## src/rtl/router_input_ctrl.sv

```systemverilog
// router_input_ctrl -- wormhole router input-port controller.
//
// Sits between one input FIFO and the switch. A header at the FIFO head
// raises a one-hot request toward its lookahead output port. The request is
// held as a packet lock until the tail flit has been forwarded. Malformed
// heads seen while idle are dropped, and they set a sticky error flag.
//
// Ports
//   clk        : clock, rising edge
//   rst        : synchronous reset, active low
//   fifo_empty : input FIFO is empty
//   fifo_data  : flit at the FIFO head; type in [Width-1:Width-2], dir in [NumPorts-1:0]
//   fifo_rdreq : pop the FIFO head this cycle
//   req        : one-hot output-port request to the switch allocator
//   gnt        : one-hot grant from the allocator
//   out_ready  : per-port downstream space
//   out_valid  : one-hot, a flit moves to that port this cycle
//   out_data   : flit being moved (always the FIFO head)
//   err        : sticky protocol error
//   pkt_count  : completed packets, modulo 2^16
module router_input_ctrl #(
  parameter int Width    = 66,
  parameter int NumPorts = 5
) (
  input  logic                clk,
  input  logic                rst,
  input  logic                fifo_empty,
  input  logic [Width-1:0]    fifo_data,
  output logic                fifo_rdreq,
  output logic [NumPorts-1:0] req,
  input  logic [NumPorts-1:0] gnt,
  input  logic [NumPorts-1:0] out_ready,
  output logic [NumPorts-1:0] out_valid,
  output logic [Width-1:0]    out_data,
  output logic                err,
  output logic [15:0]         pkt_count
);

  typedef enum logic [1:0] {IDLE, WAIT_GNT, ACTIVE} state_e;

  state_e              state_q, state_d;
  logic [NumPorts-1:0] dir_q, dir_d;
  logic                err_q, err_d;
  logic [15:0]         cnt_q, cnt_d;
  // Set until the first flit of the packet is forwarded. Any later flit
  // that has the header bit set is a protocol error.
  logic                first_q, first_d;

  logic [1:0]          flit_type;
  logic                is_hdr, is_tail;
  logic [NumPorts-1:0] head_dir;
  logic                dir_ok, granted, ready, xfer;
  logic                rdreq_c;
  logic [NumPorts-1:0] req_c, ov_c;

  // Type encoding: bit1 marks a header, and bit0 marks a tail.
  // A value of 11 is a single-flit packet, which is both.
  assign flit_type = fifo_data[Width-1:Width-2];
  assign is_hdr    = flit_type[1];
  assign is_tail   = flit_type[0];
  assign head_dir  = fifo_data[NumPorts-1:0];
  assign dir_ok    = $onehot(head_dir);
  assign granted   = |(gnt & dir_q);
  assign ready     = |(out_ready & dir_q);
  assign xfer      = (state_q == ACTIVE) && !fifo_empty && granted && ready;

  always_comb begin
    state_d = state_q;
    dir_d   = dir_q;
    err_d   = err_q;
    cnt_d   = cnt_q;
    first_d = first_q;
    rdreq_c = 1'b0;
    req_c   = '0;
    ov_c    = '0;
    case (state_q)
      IDLE: begin
        if (!fifo_empty) begin
          if (is_hdr && dir_ok) begin
            // The header is not popped here. It becomes the first flit
            // forwarded once the switch grants the request.
            dir_d   = head_dir;
            first_d = 1'b1;
            state_d = WAIT_GNT;
          end else begin
            rdreq_c = 1'b1;
            err_d   = 1'b1;
          end
        end
      end
      WAIT_GNT: begin
        req_c = dir_q;
        if (granted) state_d = ACTIVE;
      end
      ACTIVE: begin
        req_c = dir_q;
        if (xfer) begin
          rdreq_c = 1'b1;
          ov_c    = dir_q;
          first_d = 1'b0;
          // A stray header inside a packet is forwarded along the locked
          // path. It is flagged as an error, and dir is left unchanged.
          if (is_hdr && !first_q) err_d = 1'b1;
          if (is_tail) begin
            state_d = IDLE;
            cnt_d   = cnt_q + 16'd1;
          end
        end
      end
      default: state_d = IDLE;
    endcase
  end

  always_ff @(posedge clk) begin
    if (!rst) begin
      state_q <= IDLE;
      dir_q   <= '0;
      err_q   <= 1'b0;
      cnt_q   <= '0;
      first_q <= 1'b0;
    end else begin
      state_q <= state_d;
      dir_q   <= dir_d;
      err_q   <= err_d;
      cnt_q   <= cnt_d;
      first_q <= first_d;
    end
  end

  // Handshake outputs are gated by reset. While rst is low they stay quiet
  // immediately, without waiting for the next clock edge.
  assign fifo_rdreq = rst & rdreq_c;
  assign req        = rst ? req_c : '0;
  assign out_valid  = rst ? ov_c  : '0;
  assign out_data   = fifo_data;
  assign err        = err_q;
  assign pkt_count  = cnt_q;

endmodule

```

## config.mk

```make
export PLATFORM = ihp-sg13g2
export DESIGN_NAME = router_input_ctrl
export DESIGN_NICKNAME = d
export VERILOG_FILES = /design/src/rtl/router_input_ctrl.sv
export SDC_FILE = /design/constraint.sdc
export NUM_CORES = 1
export LEC_CHECK = 0
export BUFFER_PORTS_ARGS = -buffer_cell sg13g2_buf_2
export CORE_MARGIN = 25
export CORE_UTILIZATION = 40
export DETAILED_ROUTE_END_ITERATION = 8
export PLACE_DENSITY_LB_ADDON = 0.05
export SLEW_MARGIN = 40
export SYNTH_ARGS = -nofsm -noshare
export SYNTH_HDL_FRONTEND = slang
export SYNTH_SLANG_ARGS = --single-unit
```

## constraint.sdc

```tcl
create_clock -name clk -period 1.8 [get_ports clk]
set_input_delay 0.09 -clock clk [delete_from_list [all_inputs] [get_ports clk]]
set_output_delay 0.09 -clock clk [all_outputs]
set_load 0.02 [all_outputs]
```

==> results of run 1 <==
-- state kept, by name, summed over array words and instances, names as in the netlist --
register,flops
dir_q,5
err,1
first_q,1
pkt_count,16
state_q,2
-- cell type report --
class                   instances  area, um^2  share of cell area, %
clock buffers                   5        72.6                   2.09
clock inverters                 3        16.3                  0.470
inverters                       8        43.5                   1.25
multi-input cells             139        1400                   40.3
flip-flops and latches         25        1220                   35.3
tie cells                      25         181                   5.22
repair buffers                 60         533                   15.4
-- metal layers --
layer,vias to the layer above,track usage (%)
Metal5,-,0
Metal3,26,7.87
Metal1,796,-
Metal2,644,10.7
Metal4,0,0.281
-- tightest hold or removal path, cell delays in order --
cell	delay [ns]
buf_2	0.07
nand3_1	0.05
a21oi_1	0.05
-- cell usage after synthesis, types with 4 or more instances --
cell       n  share of area, %
a21oi_1   15               4.2
and2_1    14               4.0
buf_1     68                15
dfrbpq_1  25                38
inv_1      8               1.4
nand2_1   15               3.4
nand3_1   12               3.4
nand4_1    7               2.4
nor2_1    14               3.2
nor3_1     5               1.4
nor4_1     7               2.4
o21ai_1   12               3.4
or3_1      4               1.6
xnor2_1    9               4.1
-- report_power, final --
| group | switching [mW] | internal [mW] |
|---|---|---|
| Clock | 0.133 | 0.108 |
| Combinational | 0.0464 | 0.0269 |
| Sequential | 0.00295 | 0.754 |
-- how the worst max path moves through the flow --
stage                            start             to  slack, ns  cells past startpoint
final                         dir_q[3]   out_valid[0]       0.30                      6
after global routing          dir_q[3]   out_valid[1]       0.13                      6
after floorplan           pkt_count[1]  pkt_count[15]       0.59                      5
after global placement    pkt_count[1]  pkt_count[10]       0.36                      6
after CTS                     dir_q[3]   out_valid[4]       0.30                      6
after detailed placement  pkt_count[1]  pkt_count[10]       0.37                      6
-- kinds of logic (layout without fill, tap and decap cells) --
kind of cell    after synthesis  in the layout  synth area share, %
simple gates                 97             97                 29.2
flops                        25             25                 38.2
xor+xnor                      9              9                 4.08
other cells                   1             25                0.227
mux                           3              3                 1.70
compound gates               30             30                 8.78
buf+inv                      79             76                 17.8
==> summary.md, run 1 <==
| Metric | Value |
|---|---|
| Min Tclk post-route | `1.50 ns` |
| Routability congestion estimate | `0.525` |
| Highest metal used | `Metal4` |
| Final hold vios | `0` |
| CP Class | `flip-flop to primary output` |
| Tot Pwr | `around 1.1 mW` |
| Reg2Reg Launch Point | `pkt_count[1]` |
| DR vias | `about 1,500` |
| Yosys cell types | `33` |
| Remaining antenna violation count | `0` |
| Vias in the first global route | `around 1,600` |
| Run status | `finished, final reports clean` |
| Actual slew at the worst max-slew pin | `approximately 0.37 ns` |
| Worst EP arrival | `1.41 ns` |
| Unrepaired setup endpoints after global routing | `no` |
| Sequential share of the synthesized area | `38.2%` |
| Area of the die | `~20,000 um^2` |
| Final WL | `6.60 mm` |
| CTS tree | `built` |
| CTS clk-pin slew, worst paths | `0.06 ns` |
| Post-route design area | `3470 um^2` |
| CP Launch Type | `flip-flop` |
| Final Skew | `0.00779 ns` |
| Metal2 wire length | `3.45 mm` |
| Tap cells | `0` |
| Initial antenna violation count | `0` |
| Metal3 WL | `3.09 mm` |
| DP Area | `~3400 um^2` |
| Clock tree buffer depth | `2` |
| Flops & latches, synth | `25` |
| Area delta synth->final | `8.44%` |
| Register-to-Register Path Depth | `6` |
| Hold WS | `0.0913 ns` |
| Average wire per standard cell | `24.9 um` |
| Core area | `7720 um^2` |
| Most common cell after layout, fill and taps aside | `buf_2` |
| # diodes | `0` |
| Post-Syn Area | `~3200 um^2` |
| Final setup fails | `0` |
| Placed instance count | `257` |
| Io pins | `between 150 and 200` |
| CTS-repair resized insts | `0` |
| Setup TNS | `0 ns` |
| Max Cap Viol | `0` |
| DRT Pass-1 Iters | `4` |
| Root buffer cell | `buf_4` |
| Fill cell count | `495` |
| Htree depth | `2` |
| Critical path's largest stage delay | `0.25 ns` |
| Die height | `139 um` |
| CTS Hold Bufs | `0` |
| Routed wl Metal4 | `57 um` |
| Total CTS buffers | `5` |
| HP Class | `primary input to flip-flop` |
| Leakage dissipation | `275 nW` |
| Mapped Cells | `approximately 240` |
| Most frequent cells in the layout | `54 x buf_2, 25 x dfrbpq_1, 25 x tiehi` |
| DRC Markers | `0` |
| Peak VDD IR | `roughly 3.4 mV` |
| Worst path required time | `1.71 ns` |
| Main synth FF type | `dfrbpq_1` |
| Clk sinks | `25` |
| CP top delay family | `simple AND/OR/NAND/NOR gates` |
| Mapped Avg Cell Area | `13.1 um^2` |
| First-pass GRT wire length | `between 10 and 15 mm` |
| P per Cell Area | `308 nW/um^2` |
| Post-layout utilization of the core | `roughly 45%` |
| Post-CTS setup buffers | `0` |
| Nets | `about 340` |
| Largest net degree at the start of global routing | `9` |
| DR vias/cell | `between 5 and 6` |
| Non-filler instance count after layout | `265` |
| Crit Path Max Fanout | `5` |
| Layout cell share with drive strength beyond 1 | `25.3%` |
| F_max | `668 MHz` |
| Crit share post-route | `83.1%` |
| Post-detail-place hpwl | `5.46 mm` |
| Max-fanout violation count | `0` |
| PortBufs | `54` |
| Slew Viols, Final | `0` |
| Worst hold path cell count | `3` |
| Total track usage | `4.62%` |
| Initial core utilization | `around two fifths` |
| Hold Path End | `dir_q[2]` |
| Crit. End Element | `primary output` |
| # rows | `23` |
| Crit path max-delay cell type | `dfrbpq_1` |
| Worst-path cell chain | `a22oi_1, nand4_1, nand3_1, nor2_1, and2_1, buf_2` |
| Worst r2r dst | `pkt_count[10]` |
| Clk Latency, worst-skew pair | `0.20 ns` |
| Relative slew slack | `between 80% and 90%` |
| Syn. warnings | `1` |
| DR iter-0 viols | `70` |
| Buf/Inv on CP | `1` |
| Final worst setup slack | `0.304 ns` |
| Grt ovf | `0` |
| Hold_sp | `fifo_data[2]` |
| R2R setup slack | `0.36 ns` |
| Die width | `139 um` |
| Pre-CTS setup slack | `0.367 ns` |
Note: power is estimated with default switching activity, not from simulation.
==> run 2, diff against run 1 <==
--- a/config.mk
+++ b/config.mk
@@ -7,7 +7,7 @@
 export LEC_CHECK = 0
 export BUFFER_PORTS_ARGS = -buffer_cell sg13g2_buf_2
 export CORE_MARGIN = 25
-export CORE_UTILIZATION = 40
+export CORE_UTILIZATION = 37
 export DETAILED_ROUTE_END_ITERATION = 8
 export PLACE_DENSITY_LB_ADDON = 0.05
 export SLEW_MARGIN = 40
==> constraint.sdc (replaced) <==
create_clock -name clk -period 1.26 [get_ports clk]
set_input_delay 0.063 -clock clk [delete_from_list [all_inputs] [get_ports clk]]
set_output_delay 0.063 -clock clk [all_outputs]
set_load 0.02 [all_outputs]
==> run 2 against run 1 <==
  * Clock power up 41%
  * Non-clock buffer count up 30
  * Wire length up 14%
  * Critical path depth down 1
  * Register-to-register slack worse by 0.29 ns
  * Critical endpoint is now pkt_count[15]
  * Largest cell class unchanged
  * Largest power group unchanged
==> summary.md, run 2 (synthesis gave the netlist of run 1 again) <==
| Metric | Value |
|---|---|
| Average wire per standard cell | `25.4 um (was 24.9 um)` |
| Largest net degree at the start of global routing | `9 (unchanged)` |
| Crit path max-delay cell type | `or4_1 (was dfrbpq_1)` |
| CP Class | `flip-flop to flip-flop (was flip-flop to primary output)` |
| Run status | `finished, final reports clean (unchanged)` |
| # rows | `24 (was 23)` |
| Root buffer cell | `buf_4 (unchanged)` |
| Total CTS buffers | `5 (unchanged)` |
| Min Tclk post-route | `1.19 ns` |
| Post-layout utilization of the core | `44.4% (was 45.0%)` |
| Tot Pwr | `1.53 mW (was 1.07 mW)` |
| Area delta synth->final | `15.9% (was 8.44%)` |
| Peak VDD IR | `4.02 mV (was 3.36 mV)` |
| Final worst setup slack | `0.0724 ns (was 0.304 ns)` |
| DR vias/cell | `5.40 (was 5.53)` |
| Initial antenna violation count | `0 (unchanged)` |
| Worst path required time | `1.34 ns (was 1.71 ns)` |
| R2R setup slack | `0.07 ns (was 0.36 ns)` |
| Routed wl Metal4 | `45 um (was 57 um)` |
| DRT Pass-1 Iters | `4 (unchanged)` |
| # diodes | `0 (unchanged)` |
| Io pins | `173 (unchanged)` |
| Vias in the first global route | `1,634 (was 1,592)` |
| Tap cells | `0 (unchanged)` |
| Max-fanout violation count | `0 (unchanged)` |
| Most frequent cells in the layout | `58 x buf_2, 32 x buf_1, 25 x tiehi (was 54 x buf_2, 25 x dfrbpq_1, 25 x tiehi)` |
| Unrepaired setup endpoints after global routing | `yes (was no)` |
| DR iter-0 viols | `89 (was 70)` |
| DR vias | `1,592 (was 1,466)` |
| Clk Latency, worst-skew pair | `0.20 ns (about the same)` |
| Relative slew slack | `87.1% (was 85.1%)` |
| Clock tree buffer depth | `2 (unchanged)` |
| CP top delay family | `simple AND/OR/NAND/NOR gates (unchanged)` |
| Critical path's largest stage delay | `0.23 ns (was 0.25 ns)` |
| CTS Hold Bufs | `0 (unchanged)` |
| Pre-CTS setup slack | `0.0245 ns (was 0.367 ns)` |
| Number of flip-flops in the largest register | `16 (unchanged)` |
| Final hold vios | `0 (unchanged)` |
| Most used cell along the critical path | `or4_1` |
| Remaining antenna violation count | `0 (unchanged)` |
| CP Launch Type | `flip-flop (unchanged)` |
| CTS tree | `built (unchanged)` |
| Routability congestion estimate | `0.538 (was 0.525)` |
| Leakage dissipation | `300 nW (was 275 nW)` |
| Actual slew at the worst max-slew pin | `0.324 ns (was 0.374 ns)` |
| Total track usage | `4.94% (was 4.62%)` |
| Initial core utilization | `38.3% (was 41.5%)` |
| Crit. End Element | `flip-flop (was primary output)` |
| Die height | `143 um (was 139 um)` |
| Area of the die | `20,500 um^2 (was 19,500 um^2)` |
| Clk sinks | `25 (unchanged)` |
| Final setup fails | `0 (unchanged)` |
| Metal3 WL | `3.37 mm (was 3.09 mm)` |
| P per Cell Area | `413 nW/um^2 (was 308 nW/um^2)` |
| Die width | `143 um (was 139 um)` |
| Non-filler instance count after layout | `295 (was 265)` |
| F_max | `842 MHz` |
| Worst-path cell chain | `nand4_1, or4_1, or4_1, nor2_1, mux2_1 (was a22oi_1, nand4_1, nand3_1, nor2_1, and2_1, buf_2)` |
| First-pass GRT wire length | `11.0 mm (was 10.1 mm)` |
| Crit share post-route | `94.3%` |
| Core area | `8360 um^2 (was 7720 um^2)` |
| Post-detail-place hpwl | `6.20 mm (was 5.46 mm)` |
| Htree depth | `2 (unchanged)` |
| Max Cap Viol | `0 (unchanged)` |
| Nets | `373 (was 343)` |
| Final WL | `7.49 mm (was 6.60 mm)` |
| HP Class | `primary input to flip-flop (unchanged)` |
| PortBufs | `54 (unchanged)` |
| Buf/Inv on CP | `0 (was 1)` |
| Placed instance count | `273 (was 257)` |
| Metal2 wire length | `4.08 mm (was 3.45 mm)` |
| Final Skew | `0.00642 ns (was 0.00779 ns)` |
| Most common cell after layout, fill and taps aside | `buf_2 (unchanged)` |
| Layout cell share with drive strength beyond 1 | `26.4% (was 25.3%)` |
| Slew Viols, Final | `0 (unchanged)` |
| Worst EP arrival | `1.27 ns (was 1.41 ns)` |
| Grt ovf | `0 (unchanged)` |
| CTS clk-pin slew, worst paths | `0.05 ns (was 0.06 ns)` |
| DRC Markers | `0 (unchanged)` |
| Crit Path Max Fanout | `2 (was 5)` |
run 2: routing by layer:
metal   share of wire, %  vias to the layer above  track usage (%)
Metal5                 0                        -                0
Metal1                 -                      858                -
Metal3                45                       24             7.78
Metal2                54                      710             12.2
Metal4              0.60                        0            0.325
run 2: report_power, final:
part,switching (mW),internal [mW]
combinational,0.0682,0.0417
clock,0.184,0.154
sequential,0.00375,1.08
total,0.256,1.27
run 2: worst paths after layout:
kind                      from             to  depth (start not counted)
hold / removal    fifo_data[3]       dir_q[3]                          3
setup reg to reg  pkt_count[7]  pkt_count[15]                          5
hold reg to reg        first_q        first_q                          2
setup / recovery  pkt_count[7]  pkt_count[15]                          5
run 2: worst min-delay path, cell delays in order:
cell	delay (ns)
buf_2	0.08
nand3_1	0.04
a21oi_1	0.05
run 2: final cells by class:
class | count | area (um^2)
inverters | 8 | 43.5
repair buffers | 90 | 758
multi-input cells | 139 | 1400
clock inverters | 3 | 16.3
fillers | 551 | 4650
clock buffers | 5 | 72.6
flip-flops and latches | 25 | 1240
tie cells | 25 | 181
run 2: repair_timing:
action                                  4_1_cts  5_1_grt
endpoints found under the setup margin        7       14
pin swaps                                     2       11
setup buffers                                 2       12
gates resized for setup                       1        8
run 2: through the flow:
stage	hold slack (ns)	TNS [ns]	cell area, um^2
2_1_floorplan	0.162	0	3380
3_3_place_gp	0.126	0	3500
3_5_place_dp	0.126	0	3500
4_1_cts	0.0542	0	3610
5_1_grt	0.0682	-0.0959	3710
6_report	0.0595	0	3710
==> run 3, diff against run 2 <==
--- a/config.mk
+++ b/config.mk
@@ -9,6 +9,7 @@
 export CORE_MARGIN = 25
 export CORE_UTILIZATION = 37
 export DETAILED_ROUTE_END_ITERATION = 8
+export MAX_ROUTING_LAYER = Metal4
 export PLACE_DENSITY_LB_ADDON = 0.05
 export SLEW_MARGIN = 40
 export SYNTH_ARGS = -nofsm -noshare
==> run 3 against run 2 <==
  * Combinational power barely moved
  * Design area did not move
  * Register-to-register slack better by 0.02 ns
  * Wire length decreased by 0.15%
  * Clock skew is essentially flat
  * Maximum frequency increased by 0.40%
  * Final cell count unchanged
  * Worst hold slack got worse by 0.00050 ns
==> summary.md, run 3 (synthesis gave the netlist of run 1 again) <==
| Metric | Value |
|---|---|
| R2R setup slack | `0.09 ns (was 0.07 ns)` |
| Post-layout utilization of the core | `44.4% (unchanged)` |
| DRC Markers | `0 (unchanged)` |
| Initial core utilization | `38.3% (unchanged)` |
| Io pins | `173 (unchanged)` |
| HP Class | `primary input to flip-flop (unchanged)` |
| Most frequent cells in the layout | `58 x buf_2, 32 x buf_1, 25 x tiehi (unchanged)` |
| P per Cell Area | `413 nW/um^2 (about the same)` |
| Remaining antenna violation count | `0 (unchanged)` |
| Core area | `8360 um^2 (unchanged)` |
| Htree depth | `2 (unchanged)` |
| Area delta synth->final | `15.9% (unchanged)` |
| Final WL | `7.48 mm (was 7.49 mm)` |
| # rows | `24 (unchanged)` |
| CP Class | `flip-flop to primary output (was flip-flop to flip-flop)` |
| DP Area | `3500 um^2 (unchanged)` |
| Min Tclk post-route | `1.18 ns (was 1.19 ns)` |
| Final setup fails | `0 (unchanged)` |
| Crit Path Max Fanout | `5 (was 2)` |
| Worst r2r dst | `pkt_count[10] (was pkt_count[15])` |
| Max-fanout violation count | `0 (unchanged)` |
| Average wire per standard cell | `25.4 um (about the same)` |
| Most common cell after layout, fill and taps aside | `buf_2 (unchanged)` |
| Worst EP arrival | `1.12 ns (was 1.27 ns)` |
| Peak VDD IR | `4.02 mV (about the same)` |
| Run status | `finished, final reports clean (unchanged)` |
| Register-to-Register Path Depth | `7 (was 5)` |
| Grt ovf | `0 (unchanged)` |
| Relative slew slack | `87.1% (about the same)` |
| Clk sinks | `25 (unchanged)` |
| CTS tree | `built (unchanged)` |
| Worst hold path cell count | `3 (unchanged)` |
| Hold_sp | `fifo_data[3] (unchanged)` |
| Die height | `143 um (unchanged)` |
| Fill cell count | `551 (unchanged)` |
| Number of flip-flops in the largest register | `16 (unchanged)` |
| Nets | `373 (unchanged)` |
| Die width | `143 um (unchanged)` |
| CP Launch Type | `flip-flop (unchanged)` |
| Clk Latency, worst-skew pair | `0.20 ns (about the same)` |
| DR iter-0 viols | `86 (was 89)` |
| Unrepaired setup endpoints after global routing | `yes (unchanged)` |
| DR vias/cell | `5.44 (was 5.40)` |
| Worst path required time | `1.20 ns (was 1.34 ns)` |
| Final hold vios | `0 (unchanged)` |
| Tot Pwr | `1.53 mW (about the same)` |
| Clock tree buffer depth | `2 (unchanged)` |
| Total CTS buffers | `5 (unchanged)` |
| CTS clk-pin slew, worst paths | `0.05 ns (about the same)` |
| Final Skew | `0.00665 ns (was 0.00642 ns)` |
| Crit share post-route | `93.9% (was 94.3%)` |
| Reg2Reg Launch Point | `dir_q[1] (was pkt_count[7])` |
| First-pass GRT wire length | `11.0 mm (unchanged)` |
| Post-detail-place hpwl | `6.20 mm (unchanged)` |
| Crit. End Element | `primary output (was flip-flop)` |
| Tap cells | `0 (unchanged)` |
| Actual slew at the worst max-slew pin | `0.324 ns (about the same)` |
| DRT Pass-1 Iters | `4 (unchanged)` |
| Root buffer cell | `buf_4 (unchanged)` |
| Layout cell share with drive strength beyond 1 | `26.4% (unchanged)` |
| Leakage dissipation | `300 nW (unchanged)` |
| Vias in the first global route | `1,647 (was 1,634)` |
| PortBufs | `54 (unchanged)` |
| Post-route design area | `3710 um^2 (unchanged)` |
| Slew Viols, Final | `0 (unchanged)` |
| Hold Path End | `dir_q[3] (unchanged)` |
| F_max | `845 MHz (was 842 MHz)` |
| Hold WS | `0.0590 ns (was 0.0595 ns)` |
| Area of the die | `20,500 um^2 (unchanged)` |
| Total track usage | `6.86% (was 4.94%)` |
| Initial antenna violation count | `0 (unchanged)` |
| Max Cap Viol | `0 (unchanged)` |
| Routability congestion estimate | `0.650 (was 0.538)` |
| DR vias | `1,604 (was 1,592)` |
| Largest net degree at the start of global routing | `9 (unchanged)` |
| # diodes | `0 (unchanged)` |
-- run 3: cell counts in the layout (fill, tap and decap cells not counted) --
Identical to the previous run, type by type.
-- run 3: worst max-delay path by stage --
| stage | startpoint | endpoint | slack [ns] | cells after the start |
|---|---|---|---|---|
| 2_1_floorplan | pkt_count[1] | pkt_count[15] | 0.05 | 5 |
| 3_3_place_gp | dir_q[1] | pkt_count[1] | 0.03 | 6 |
| 3_5_place_dp | dir_q[1] | pkt_count[1] | 0.02 | 6 |
| 4_1_cts | dir_q[2] | fifo_rdreq | 0.01 | 6 |
| 5_1_grt | pkt_count[7] | pkt_count[10] | -0.02 | 6 |
| 6_report | dir_q[1] | out_valid[1] | 0.08 | 6 |
-- run 3: layout make-up --
type	instances	area [um^2]	share of cell area, %
clock buffer	5	72.6	1.96
timing repair buffer	90	758	20.4
multi-input combinational	139	1400	37.8
inverter	8	43.5	1.17
tie	25	181	4.89
clock inverter	3	16.3	0.440
sequential	25	1240	33.3
-- run 3: where the power goes --
part | switching [mW] | internal (mW) | total (mW)
Sequential | 0.00376 | 1.08 | 1.08
Clock | 0.187 | 0.154 | 0.342
Combinational | 0.0687 | 0.0417 | 0.110
-- run 3: layer usage --
metal	global-route usage, %	wire [um]	vias to the layer above
Metal5	-	0	-
Metal4	0.325	98	0
Metal3	7.83	3390	34
Metal2	12.1	3990	710
Metal1	-	-	860
-- run 3: stage by stage --
step,setup WS [ns],TNS [ns],instances
after detailed placement,0.0245,0,273
after global placement,0.0263,0,273
after global routing,-0.0204,-0.0959,295
after CTS,0.0142,0,283
final,0.0771,0,295
after floorplan,0.0509,0,268
-- run 3: critical path, stage by stage, from the launching register on --
cell      delay [ns]
dfrbpq_2        0.22
a22oi_1         0.10
nand4_1         0.08
nand3_1         0.16
nor2_2          0.14
and2_1          0.11
buf_2           0.10
-- run 3: timing repair --
action,CTS,global route
setup buffers,2,12
endpoints found under the hold margin,0,0
pin swaps,2,11
endpoints found under the setup margin,7,14
hold buffers,0,0
resized for setup,1,8
